`src/rtl/serial_subtractor_if.sv`:
```
// -----------------------------------------------------------------------------
// serial_subtractor_if
// Start/done handshake and operand/result bundle for serial_subtractor.
//   start       : request, accepted when the subtractor is idle or done
//   In1, In2    : minuend / subtrahend, WIDTH bits
//   Bin         : borrow-in
//   busy        : operation in progress
//   done        : one-cycle completion pulse
//   Diff        : (In1 - In2 - Bin) mod 2^WIDTH
//   Bout        : unsigned borrow out of the MSB
//   Ovf         : signed two's-complement overflow
//   Zero        : Diff == 0
// master = requester side, slave = subtractor side.
// -----------------------------------------------------------------------------
interface serial_subtractor_if #(
   parameter int WIDTH = 32
);
   logic             start;
   logic [WIDTH-1:0] In1;
   logic [WIDTH-1:0] In2;
   logic             Bin;
   logic             busy;
   logic             done;
   logic [WIDTH-1:0] Diff;
   logic             Bout;
   logic             Ovf;
   logic             Zero;

   modport master (
      output start, In1, In2, Bin,
      input  busy, done, Diff, Bout, Ovf, Zero
   );

   modport slave (
      input  start, In1, In2, Bin,
      output busy, done, Diff, Bout, Ovf, Zero
   );
endinterface

```
`src/rtl/serial_subtractor.sv`:
```
// -----------------------------------------------------------------------------
// serial_subtractor
// Digit-serial WIDTH-bit subtractor: Diff = In1 - In2 - Bin, processed least
// significant digit first, DIGIT bits per clock (S = WIDTH/DIGIT steps).
// Ports:
//   clk : rising-edge clock
//   rst : synchronous active-high reset
//   bus : serial_subtractor_if slave (start/In1/In2/Bin in,
//         busy/done/Diff/Bout/Ovf/Zero out)
// Results are updated only on the completing edge and held until the next
// completion or reset.
// -----------------------------------------------------------------------------
module serial_subtractor #(
   parameter int WIDTH = 32,
   parameter int DIGIT = 1
) (
   input logic               clk,
   input logic               rst,
   serial_subtractor_if.slave bus
);

   localparam int S  = WIDTH / DIGIT;
   localparam int CW = (S > 1) ? $clog2(S) : 1;

   typedef enum logic [1:0] {
      ST_IDLE = 2'd0,
      ST_RUN  = 2'd1,
      ST_DONE = 2'd2
   } state_t;

   // Ripple-borrow subtract of one digit.
   // Returns {borrow into digit MSB, borrow out, difference digit}; the
   // borrow into the MSB is what the overflow flag needs on the last digit.
   function automatic logic [DIGIT+1:0] sub_digit(
      input logic [DIGIT-1:0] a,
      input logic [DIGIT-1:0] b,
      input logic             bin
   );
      logic             br;
      logic             msb_bin;
      logic [DIGIT-1:0] d;
      br      = bin;
      msb_bin = bin;
      d       = {DIGIT{1'b0}};
      for (int i = 0; i < DIGIT; i++) begin
         if (i == DIGIT - 1) begin
            msb_bin = br;
         end else begin
            msb_bin = msb_bin;
         end
         d[i] = a[i] ^ b[i] ^ br;
         br   = (~a[i] & b[i]) | (~(a[i] ^ b[i]) & br);
      end
      return {msb_bin, br, d};
   endfunction

   state_t                 state_q,  state_d;
   logic [WIDTH-1:0]       a_q,      a_d;
   logic [WIDTH-1:0]       b_q,      b_d;
   // Holds the S-1 digits already produced; the final digit joins on completion.
   logic [WIDTH-DIGIT-1:0] res_q,    res_d;
   logic                   borrow_q, borrow_d;
   logic [CW-1:0]          cnt_q,    cnt_d;
   logic [WIDTH-1:0]       diff_q,   diff_d;
   logic                   bout_q,   bout_d;
   logic                   ovf_q,    ovf_d;
   logic                   zero_q,   zero_d;

   logic [DIGIT+1:0]       digit_s;
   logic [WIDTH-1:0]       res_shift_s;
   logic                   last_s;

   // Digit datapath: current digit result and the result register shifted in from the MSB side.
   always_comb begin
      digit_s     = sub_digit(a_q[DIGIT-1:0], b_q[DIGIT-1:0], borrow_q);
      res_shift_s = {digit_s[DIGIT-1:0], res_q};
      last_s      = (cnt_q == CW'(S - 1));
   end

   // Next-state and next-register logic for the IDLE/RUN/DONE sequencer.
   always_comb begin
      state_d  = state_q;
      a_d      = a_q;
      b_d      = b_q;
      res_d    = res_q;
      borrow_d = borrow_q;
      cnt_d    = cnt_q;
      diff_d   = diff_q;
      bout_d   = bout_q;
      ovf_d    = ovf_q;
      zero_d   = zero_q;
      case (state_q)
         ST_IDLE, ST_DONE: begin
            if (bus.start) begin
               a_d      = bus.In1;
               b_d      = bus.In2;
               res_d    = {(WIDTH-DIGIT){1'b0}};
               borrow_d = bus.Bin;
               cnt_d    = {CW{1'b0}};
               state_d  = ST_RUN;
            end else begin
               state_d  = ST_IDLE;
            end
         end
         ST_RUN: begin
            // start is deliberately not looked at here: no queuing while running.
            a_d      = a_q >> DIGIT;
            b_d      = b_q >> DIGIT;
            res_d    = res_shift_s[WIDTH-1:DIGIT];
            borrow_d = digit_s[DIGIT];
            if (last_s) begin
               cnt_d   = {CW{1'b0}};
               diff_d  = res_shift_s;
               bout_d  = digit_s[DIGIT];
               ovf_d   = digit_s[DIGIT+1] ^ digit_s[DIGIT];
               zero_d  = (res_shift_s == {WIDTH{1'b0}});
               state_d = ST_DONE;
            end else begin
               cnt_d   = cnt_q + CW'(1);
               state_d = ST_RUN;
            end
         end
         default: begin
            state_d = ST_IDLE;
         end
      endcase
   end

   // State and datapath registers with synchronous reset.
   always_ff @(posedge clk) begin
      if (rst) begin
         state_q  <= ST_IDLE;
         a_q      <= {WIDTH{1'b0}};
         b_q      <= {WIDTH{1'b0}};
         res_q    <= {(WIDTH-DIGIT){1'b0}};
         borrow_q <= 1'b0;
         cnt_q    <= {CW{1'b0}};
         diff_q   <= {WIDTH{1'b0}};
         bout_q   <= 1'b0;
         ovf_q    <= 1'b0;
         zero_q   <= 1'b0;
      end else begin
         state_q  <= state_d;
         a_q      <= a_d;
         b_q      <= b_d;
         res_q    <= res_d;
         borrow_q <= borrow_d;
         cnt_q    <= cnt_d;
         diff_q   <= diff_d;
         bout_q   <= bout_d;
         ovf_q    <= ovf_d;
         zero_q   <= zero_d;
      end
   end

   assign bus.busy = (state_q == ST_RUN);
   assign bus.done = (state_q == ST_DONE);
   assign bus.Diff = diff_q;
   assign bus.Bout = bout_q;
   assign bus.Ovf  = ovf_q;
   assign bus.Zero = zero_q;

endmodule

```
`src/flat_wrapper.sv`:
```
// flat-port wrapper written by rule: the top's interface ports become plain ports
module serial_subtractor_flat 
#(
   parameter int WIDTH = 32,
   parameter int DIGIT = 1
)
  (clk, rst, bus_start, bus_In1, bus_In2, bus_Bin, bus_busy, bus_done, bus_Diff, bus_Bout, bus_Ovf, bus_Zero);
  serial_subtractor_if #(.WIDTH(WIDTH)) bus_i ();
  input logic clk;
  input logic rst;
  input wire logic [$bits(bus_i.start)-1:0] bus_start;
  input wire logic [$bits(bus_i.In1)-1:0] bus_In1;
  input wire logic [$bits(bus_i.In2)-1:0] bus_In2;
  input wire logic [$bits(bus_i.Bin)-1:0] bus_Bin;
  output wire logic [$bits(bus_i.busy)-1:0] bus_busy;
  output wire logic [$bits(bus_i.done)-1:0] bus_done;
  output wire logic [$bits(bus_i.Diff)-1:0] bus_Diff;
  output wire logic [$bits(bus_i.Bout)-1:0] bus_Bout;
  output wire logic [$bits(bus_i.Ovf)-1:0] bus_Ovf;
  output wire logic [$bits(bus_i.Zero)-1:0] bus_Zero;
  assign bus_i.start = bus_start;
  assign bus_i.In1 = bus_In1;
  assign bus_i.In2 = bus_In2;
  assign bus_i.Bin = bus_Bin;
  assign bus_busy = bus_i.busy;
  assign bus_done = bus_i.done;
  assign bus_Diff = bus_i.Diff;
  assign bus_Bout = bus_i.Bout;
  assign bus_Ovf = bus_i.Ovf;
  assign bus_Zero = bus_i.Zero;
  serial_subtractor #(.WIDTH(WIDTH), .DIGIT(DIGIT)) u_core (.clk(clk), .rst(rst), .bus(bus_i));
endmodule
```
`config.mk`:
```
export PLATFORM = ihp-sg13g2
export DESIGN_NAME = serial_subtractor_flat
export DESIGN_NICKNAME = d
export VERILOG_FILES = /design/src/rtl/serial_subtractor_if.sv /design/src/rtl/serial_subtractor.sv /design/src/flat_wrapper.sv
export SDC_FILE = /design/constraint.sdc
export NUM_CORES = 1
export LEC_CHECK = 0
export BUFFER_PORTS_ARGS = -buffer_cell sg13g2_buf_2
export CAP_MARGIN = 20
export CORE_MARGIN = 20
export CORE_UTILIZATION = 53
export DETAILED_ROUTE_END_ITERATION = 7
export PLACE_DENSITY = 0.75
export SYNTH_ARGS = -nofsm -noshare
export SYNTH_HDL_FRONTEND = slang
export SYNTH_SLANG_ARGS = --single-unit
```
`constraint.sdc`:
```
create_clock -name clk -period 2.5 [get_ports clk]
set_input_delay 0.25 -clock clk [delete_from_list [all_inputs] [get_ports clk]]
set_output_delay 0.25 -clock clk [all_outputs]
set_load 0.02 [all_outputs]
```
Yosys cells after proc, flatten, opt, wreduce, memory -nomap -nowiden --
Index checks and enable logic that the tools add are counted. Widths: inputs -> output; s select.
Word-level totals: bits in registers 138, latch bits 0, bits in writable memories 0, ROM bits 0, word-level logic and storage cells 43, memories 0
Cells by class: add/sub/neg operators 1, $mul 0, divide/modulo/power cells 0, order comparisons 0, equal/unequal tests 4, shifts and indexed selects 0, mux-type cells 14, bitwise gates (word level) 8, reductions and logical operators 6
Operator list (count):
- $pmux 32 s2 | 2
- $mux 32 | 2
- $pmux 31 s2 | 1
- $logic_not 32->1 | 1
- $mux 31 | 1
- $mux 5 | 2
- $pmux 5 s2 | 1
- $add 5x1->5 const B | 1
- $eq 5x5->1 const B | 1
- $pmux 2 s2 | 1
- $reduce_and 2->1 | 2
- $xor 1x1->1 | 3
- $and 1x1->1 | 2
- $eq 2x1->1 const B | 1
- $eq 2x2->1 const B | 1
- $logic_not 2->1 | 1
- $mux 1 | 2
- $mux 2 | 1
- $ne 2x2->1 const B | 1
- $not 1->1 | 2
- $pmux 1 s2 | 1
- $reduce_bool 2->1 | 1
- $reduce_or 2->1 | 1
- $or 1x1->1 | 1

Logic depth before layout (Yosys ltp) --
Gate-level depths: netlist of the first run.
depth in word-level cells 5, mapped depth 7, mapped depth without buffers 5

Worst setup path before layout of the first run --
Ideal clock, no wire load.
kind input to register, from in bus_start, to reg u_core.b_q[24], data arrival time 0.916 ns, path slack 1.459 ns, stages on the path 7, path buffers 3, path through nor2b_1 buf_2 buf_4 buf_4 mux2_1 nor2_1 nor3_1
Between the ends: longest elaborated chain between the ends 2
RTL lines:
- start: declaration | line flat_wrapper.sv:11 | input wire logic [$bits(bus_i.start)-1:0] bus_start;
- $ne 2x2->1 (no line)
- $reduce_and 2->1 (no line)
- end signal: assignment | line serial_subtractor.sv:134 | b_q <= {WIDTH{1'b0}};
- end: declaration | line serial_subtractor.sv:59 | logic [WIDTH-1:0] b_q, b_d;
No other way between the ends. A chain may end at the register's enable or synchronous reset.

Worst setup path in the final report of the first run --
from reg u_core.state_q[0], to out bus_busy
Between the ends: longest elaborated chain between the ends 1
RTL lines:
- start: declaration | line serial_subtractor.sv:57 | state_t state_q, state_d;
- start signal: assignment | line serial_subtractor.sv:143 | state_q <= state_d;
- $eq 2x1->1 | line serial_subtractor.sv:156 | assign bus.busy = (state_q == ST_RUN);
- end: declaration | line flat_wrapper.sv:15 | output wire logic [$bits(bus_i.busy)-1:0] bus_busy;
No other way between the ends.

==> results of run 1 <==
[cell usage in the layout, fill, tap and decap left out, drive strengths merged]
cell type / n
buf: 224
nor2: 167
dfrbpq: 138
tiehi: 138
nand2: 66
nor3: 65
mux2: 62
a21oi: 38
a22oi: 35
inv: 12
nor4: 7
nor2b: 5
o21ai: 5
nand2b: 3
nand4: 3
nand3b: 3
xnor2: 3
and2: 3
or2: 1
a221oi: 1
or4: 1
nand3: 1
or3: 1
[report_power, final]
group | switching (µW) | total, µW | internal (µW)
combinational | 206 | 381 | 175
sequential | 40.2 | 3160 | 3120
clock | 815 | 2720 | 1910
total | 1060 | 6270 | 5200
[critical path, stage by stage, from the launching register on]
cell,delay (ps)
dfrbpq_1,210
nand2b_1,160
inv_1,160
buf_1,150
buf_1,190
buf_1,190
buf_1,200
buf_2,150
[cell type report]
cell class                      instances  area, µm²  share of cell area
Clock buffer                           49       1500              0.0982
Clock inverter                         10       54.4             0.00355
Inverter                                2       10.9            0.000710
Multi-Input combinational cell        470       4530               0.296
Sequential cell                       138       6760               0.441
Tie cell                              138       1000              0.0654
Timing Repair Buffer                  175       1460              0.0953
[per-layer routing]
metal / global-route usage / vias to the layer above / share of wire
Metal4: 0.000496 / 0 / 0.013
Metal3: 0.130 / 70 / 0.43
Metal1: - / 2858 / -
Metal5: 0 / - / 0
Metal2: 0.212 / 2373 / 0.56
[final timing paths]
kind	cells past startpoint	start	slack [ps]	to
setup / recovery	7	u_core.state_q[0]	470	bus_busy
hold / removal	2	rst	80	u_core.a_q[14]
setup reg to reg	9	u_core.state_q[0]	690	u_core.b_q[21]
hold reg to reg	2	u_core.bus.Diff[18]	300	u_core.bus.Diff[18]
[stage by stage]
stage	instance area (µm²)	total power (µW)
final	15300	6270
after global routing	15300	6450
after CTS	15300	6280
after detailed placement	13800	3560
after global placement	13800	3540
after floorplan	12800	3450
[cells by family (layout without fill, tap and decap cells)]
group           count (synthesis)  count (layout)  synth area share
compound gates                 79              79            0.0667
other cells                     1             138          0.000613
simple gates                  326             326             0.217
mux                            62              62            0.0950
flops                         138             138             0.571
buf+inv                        57             236            0.0457
xor+xnor                        3               3           0.00368
[registers in the layout, summed over array words and instances (netlist names)]
signal	cells
u_core.borrow_q	1
u_core.bus.Zero	1
u_core.cnt_q	5
u_core.b_q	32
u_core.res_q	31
u_core.bus.Bout	1
u_core.a_q	32
u_core.bus.Ovf	1
u_core.state_q	2
u_core.bus.Diff	32
==> out/metrics.yaml, run 1 <==
dieArea_mm2: 0.0359
layoutNonFillerInstCount: 982
htree_levels: 5
period_needed_ps: 2030
post_drt_wl_per_cell_um: 22.7
worstSetupStartpointType: "register"
wl_metal4_um: 283
routed_wl_um: 22300
clock-root-buffer: "buf_8"
die_w_um: 189
postSynthAreaPerCell_um2: 17.8
finalHoldViolCount: 0
slew_headroom: 0.879
routed-via-count: 5301
cap_violations: 0
cts_hold_buffers: 0
tightest_slew_ps: 303
tritoncts: "done"
fillCellCount: 978
metal2Wirelength_um: 12500
post_cts_resized: 0
n_tap_cell: 0
track_usage: 0.0834
cts_buffers: 49
crit_arrival_ps: 1780
synth_cells: 666
worstPathRequired_ps: 2250
place_ws_ps: 697
clk_pin_slew_ps: 20
dp.cells: 923
clock_latency_ps: 370
fin_util: 0.715
hold_ws_ps: 81.4
drt_iter0_markers: 229
drtAntennaViolNets: 0
status: "finished with violations"
ir_drop_uv: 4940
avgViaCountPerCell: 5.40
netlist_area_mm2: 0.0118
areaGrowthSynthToFinish_pct: 29.4
synthFlopType: "dfrbpq_1"
yosys_warnings: 1
layout_setup_ws_ps: 474
synth_most_common_cell: "nor2_1"
synthTopCellsByArea: "dfrbpq_1 57%, nor2_1 10%, mux2_1 9.5%, nor3_1 5.0%, nand2_1 4.0%"
synthDistinctLibCells: 27
p_per_area_mw_per_mm2: 409
initial_utilization: 0.552
grt_pass1_wl_um: 35300
core_mm2: 0.0214
drive_gt1_frac: 0.158
rsz0062_at_grt: "false"
failed_checks: "fanout limit"
clock_skew_ps: 8.30
yosysTopAreaCell: "dfrbpq_1"
ios: 105
rows: 38
synth_seq_cells: 138
setup_viol: 0
cts_setup_buffers: 0
grt_pass1_vias: 5619
synth_commonest_cells: "167 x nor2_1, 138 x dfrbpq_1, 66 x nand2_1"
min_period_over_period: 0.810
finalSetupTns_ps: 0
gp_congestion: 0.532
n_antenna_cell: 0
wl_metal3_um: 9520
cp_max_fo: 8
synth_top_area_frac: 0.571
port_buffers: 104
p_leak_uw: 0.483
cts.sinks: 138
cp-end-kind: "primary output"
max_freq_ghz: 0.494
die_h_um: 189
dp_hpwl_um: 16700
slew_viol_final: 0
drv_fanout: 1
grt_overflow: 0
clock_path_buffers: 3
timing_worst_setup_path_type: "reg -> out"
ys_seq_area_frac: 0.571
grt_max_degree: 17
final_nets: 1042
first_pass_iters: 4
hold_class: "in -> reg"
antenna_found_initial: 0
drc: 0
No activity file was read; power rests on OpenSTA's default activity.
==> run 2, diff against run 1 <==
clock period = 2 ns   (was 2.5 ns; I/O delays follow)
==> run 2 against run 1 <==
Net effect: sequential power rose by 25%; flip-flop and latch count did not move; clock power rose by 24%; hold slack got worse by 45 ps; clock-buffer cell count did not move; highest routed layer unchanged; critical path type unchanged; power rose by 25%; non-clock buffer count rose by 1; final cell count rose by 0.10%; the run still ends with fanout limit unresolved; via count rose by 0.15%; worst setup slack got worse by 300 ps; combinational power rose by 27%.
==> out/metrics.yaml, run 2 (synthesis gave the netlist of run 1 again) <==
areaGrowthSynthToFinish_pct: 29.6
grt_use_metal4: 0
grt_pass1_vias: 5684
tritoncts: "done"
avgViaCountPerCell: 5.40
finalHoldViolCount: 0
die_w_um: 189
cts_hold_buffers: 0
final_common_cell: "nor2_1"
worstSetupStartpointType: "register"
dp_hpwl_um: 16800
metal2_usage: 0.225
clock_skew_ps: 6.62
n_antenna_cell: 0
max_freq_ghz: 0.546
cp_max_fo: 7
n_tap_cell: 0
antenna_found_initial: 0
path_common_cell: "buf_1"
sw_frac_of_total: 0.167
initial_utilization: 0.552
final_cell_mix: "167 x nor2_1, 138 x dfrbpq_1, 138 x tiehi"
htree_levels: 5
r2r_cells: 8
setup_viol: 0
slew_viol_final: 0
holdPathStages: 3
dieArea_mm2: 0.0359
p_leak_uw: 0.475
slowest_stage: "dfrbpq_1"
first_pass_iters: 4
clock_latency_ps: 370
drc: 0
regArea_mm2: 0.00676
crit_arrival_ps: 1630
gp_congestion: 0.525
port_buffers: 104
p_clk_frac: 0.432
hp-start: "bus_In1[31]"
grt_max_degree: 17
drt_iter0_markers: 270
final_nets: 1043
drive_gt1_frac: 0.162
period_needed_ps: 1830
crit_chain: "nand2b_1 -> inv_2 -> buf_1 -> buf_1 -> buf_1 -> buf_1 -> buf_2"
r2r-start: "u_core.state_q[0]"
gr-max-usage-layer: "Metal2"
fillCellCount: 1015
core_mm2: 0.0214
ios: 105
failed_checks: "fanout limit"
cts.sinks: 138
ir_drop_uv: 5430
drtAntennaViolNets: 0
fin_util: 0.716
p_per_area_mw_per_mm2: 509
routed-via-count: 5309
internal_power_uw: 6500
use_metal3: 0.129
grt_pass1_wl_um: 36500
die_h_um: 189
track_usage: 0.0857
rows: 38
multi_input_area_mm2: 0.00453
post_drt_wl_per_cell_um: 23.2
tightest_slew_ps: 411
finalSetupTns_ps: 0
switchingPower_uw: 1300
rsz0062_at_grt: "false"
drv_fanout: 1
min_period_over_period: 0.915
worstPathRequired_ps: 1800
timing_worst_setup_path_type: "reg -> out"
hold_class: "in -> reg"
hold_path_end: "u_core.a_q[31]"
cp-end-kind: "primary output"
r2r-end: "u_core.res_q[17]"
clock-root-buffer: "buf_8"
cts_buffers: 49
status: "finished with violations"
slew_headroom: 0.836
cap_violations: 0
regToRegSetupSlack_ps: 430
comb_power_share: 0.062
grt_overflow: 0
max_stage_delay_ps: 210
clock_path_buffers: 3
routed_wl_um: 22800
clk_pin_slew_ps: 20
p_seq_frac: 0.506
[run 2: metal layers]
metal	up-vias	wire length, µm
Metal3	52	9690
Metal4	0	269
Metal2	2390	12800
Metal5	-	0
Metal1	2867	-
[run 2: final cells by class]
cell class	instances	area share
multi-input cells	470	0.295
repair buffers	176	0.0964
clock inverters	10	0.00355
clock buffers	49	0.0980
inverters	2	0.000828
flip-flops and latches	138	0.441
tie cells	138	0.0653
[run 2: power groups by stage]
stage,Clock (µW),Sequential [µW],Combinational (µW)
floorplan,0,3960,352
global placement,0,3970,454
detailed placement,0,3980,468
CTS,3400,3950,478
global route,3530,3960,539
finish,3370,3950,484
[run 2: worst max path at each step]
stage                            from  slack, ps                 end
finish              u_core.state_q[0]        170            bus_busy
global route        u_core.state_q[0]         20            bus_busy
CTS                 u_core.state_q[0]         90            bus_busy
detailed placement  u_core.state_q[0]        450    u_core.res_q[19]
global placement      u_core.cnt_q[2]        520  u_core.bus.Diff[8]
floorplan             u_core.cnt_q[2]        980     u_core.bus.Zero
[run 2: through the flow]
step / cells / hold slack, ps / total power [µW] / area (µm²) / worst slack (ps)
finish: 983 / 36.1 / 7810 / 15300 / 170
floorplan: 803 / 282 / 4310 / 12800 / 976
global placement: 924 / 289 / 4430 / 13800 / 523
CTS: 983 / 17.8 / 7830 / 15300 / 92.3
detailed placement: 924 / 291 / 4450 / 13800 / 453
global route: 983 / 21.0 / 8020 / 15300 / 15.9
[run 2: critical path: cells and delay by family, from the launching register on]
family | cells | cell delay (ps)
and+or+nand+nor | 1 | 190
DFF | 1 | 210
buffers and inverters | 6 | 870
[run 2: timing repair]
action | in CTS | in global routing
resized for setup | 0 | 1
endpoints found under the setup margin | 0 | 1
setup buffers | 0 | 0
==> run 3, diff against run 2 <==
ABC_AREA = 1   (was not set)
==> run 3 against run 2 <==
Net effect: the run still ends with fanout limit unresolved; register-to-register slack better by 40 ps; die area fell by 1.6%; cell area is 0.93% lower; worst setup slack better by 180 ps; clock power barely moved; combinational power down 13%; first-iteration DRC count up 33%; global-route usage barely moved; sequential share of layout area up 0.42 points; final cell count increased by 4.0%; largest cell class unchanged; sequential power about the same.
==> out/metrics.yaml, run 3 <==
p_leak_uw: 0.469
drv_fanout: 1
hold_path_end: "u_core.res_q[20]"
fillCellCount: 985
regToRegSetupSlack_ps: 470
drtAntennaViolNets: 0
antenna_found_initial: 0
crit_chain: "inv_1 -> nor2_1 -> buf_1 -> buf_1 -> buf_1 -> buf_2"
synth_cells: 697
slew_headroom: 0.879
track_usage: 0.0854
failed_checks: "fanout limit"
synthTopCellsByArea: "dfrbpq_1 58%, nor3_1 9.6%, nor2_1 7.6%, o21ai_1 5.0%, nand2_1 3.9%"
cts_setup_buffers: 0
clock_latency_ps: 370
grt_pass1_vias: 5695
holdPathStages: 2
first_pass_iters: 5
synthFlopType: "dfrbpq_1"
yosys_warnings: 1
finalSetupTns_ps: 0
die_w_um: 188
avgViaCountPerCell: 5.47
ir_drop_uv: 12400
cts.sinks: 138
cp_max_fo: 8
cp-end-kind: "primary output"
cts_hold_buffers: 0
tightest_slew_ps: 303
r2r_cells: 7
layoutNonFillerInstCount: 1022
postSynthAreaPerCell_um2: 16.6
drc: 0
tritoncts: "done"
setup_viol: 0
n_antenna_cell: 0
grt_max_degree: 17
synth_seq_cells: 138
slew_viol_final: 0
areaGrowthSynthToFinish_pct: 31.1
grt_pass1_wl_um: 35900
status: "finished with violations"
final_cell_mix: "138 x dfrbpq_1, 138 x tiehi, 123 x nor3_1"
dp_hpwl_um: 17300
synth_top_area_frac: 0.583
hold_ws_ps: 26.8
power_uw: 7770
ios: 105
drt_iter0_markers: 358
dp.cells: 963
period_needed_ps: 1650
ys_seq_area_frac: 0.583
grt_overflow: 0
cap_violations: 0
worst-path-buf-inv: 5
clock_skew_ps: 10.8
gp_congestion: 0.541
n_tap_cell: 0
hold_class: "in -> reg"
yosysTopAreaCell: "dfrbpq_1"
hp-start: "rst"
clk_pin_slew_ps: 30
synthDistinctLibCells: 22
r2r-end: "u_core.a_q[18]"
netlist_area_mm2: 0.0116
htree_levels: 5
rsz0062_at_grt: "false"
cts_buffers: 49
cpLargestDelayFamily: "buffers and inverters"
r2r-start: "u_core.state_q[0]"
max_stage_delay_ps: 210
synth_most_common_cell: "dfrbpq_1"
final_nets: 1082
initial_utilization: 0.548
worstPathRequired_ps: 1800
port_buffers: 104
slowest_stage: "buf_1"
p_per_area_mw_per_mm2: 511
routed-via-count: 5588
dieArea_mm2: 0.0353
post_drt_wl_per_cell_um: 22.2
max_freq_ghz: 0.607
core_mm2: 0.0212
path_common_cell: "buf_1"
die_h_um: 188
min_period_over_period: 0.824
timing_worst_setup_path_type: "reg -> out"
clock_path_buffers: 3
worstSetupStartpointType: "register"
clock-root-buffer: "buf_8"
drive_gt1_frac: 0.190
routed_wl_um: 22700
rows: 38
crit_arrival_ps: 1450
finalHoldViolCount: 0
post_cts_resized: 0
synth_commonest_cells: "138 x dfrbpq_1, 123 x nor3_1, 122 x nor2_1"
==> run 3: power by group <==
| group | switching (µW) | total [µW] | internal (µW) |
|---|---|---|---|
| Sequential | 53.0 | 3970 | 3910 |
| Clock | 995 | 3380 | 2380 |
| Combinational | 271 | 422 | 151 |
| Total | 1320 | 7770 | 6450 |
==> run 3: kinds of logic after synthesis <==
| kind of cell | synth area share |
|---|---|
| flip-flops | 0.583 |
| buffers and inverters | 0.0485 |
| XOR/XNOR | 0.00250 |
| other | 0.000626 |
| AND/OR/NAND/NOR | 0.272 |
| AO/OA/AOI/OAI | 0.0927 |
==> run 3: per-stage QoR <==
stage	cell area, µm²	worst slack (ps)	utilization
final	15200	351	0.718
after detailed placement	13600	399	0.645
after global routing	15200	230	0.718
after global placement	13600	537	0.645
after floorplan	12600	952	-
after CTS	15200	349	0.718
==> run 3: layout make-up <==
class | instances | area [µm²] | share of cell area
inverter | 11 | 59.9 | 0.00394
timing repair buffer | 186 | 1560 | 0.102
clock inverter | 10 | 54.4 | 0.00358
clock buffer | 49 | 1500 | 0.0990
multi-input combinational | 490 | 4260 | 0.280
sequential | 138 | 6760 | 0.445
tie | 138 | 1000 | 0.0659
==> run 3: layer usage <==
layer / vias to the layer above / GRT usage / wire length (µm)
Metal4: 0 / 0 / 626
Metal2: 2456 / 0.220 / 12600
Metal3: 136 / 0.132 / 9500
Metal1: 2996 / - / -
Metal5: - / 0 / 0
==> run 3: worst max-delay path by stage <==
stage,startpoint,to,slack [ps],cells after the start
after global placement,bus_start,u_core.b_q[30],540,8
final,u_core.state_q[0],bus_busy,350,6
after global routing,u_core.state_q[0],bus_busy,230,6
after CTS,u_core.state_q[0],bus_busy,350,6
after detailed placement,bus_start,u_core.b_q[30],400,8
after floorplan,u_core.cnt_q[0],u_core.bus.Diff[12],950,8
==> run 3: worst reg2reg max path, stage by stage, from the launching register on <==
cell      delay (ps)
dfrbpq_1         190
nor2b_1          250
nor2_1           240
inv_1            140
buf_1            180
buf_1            200
nor2_1            70
nor3_1           110
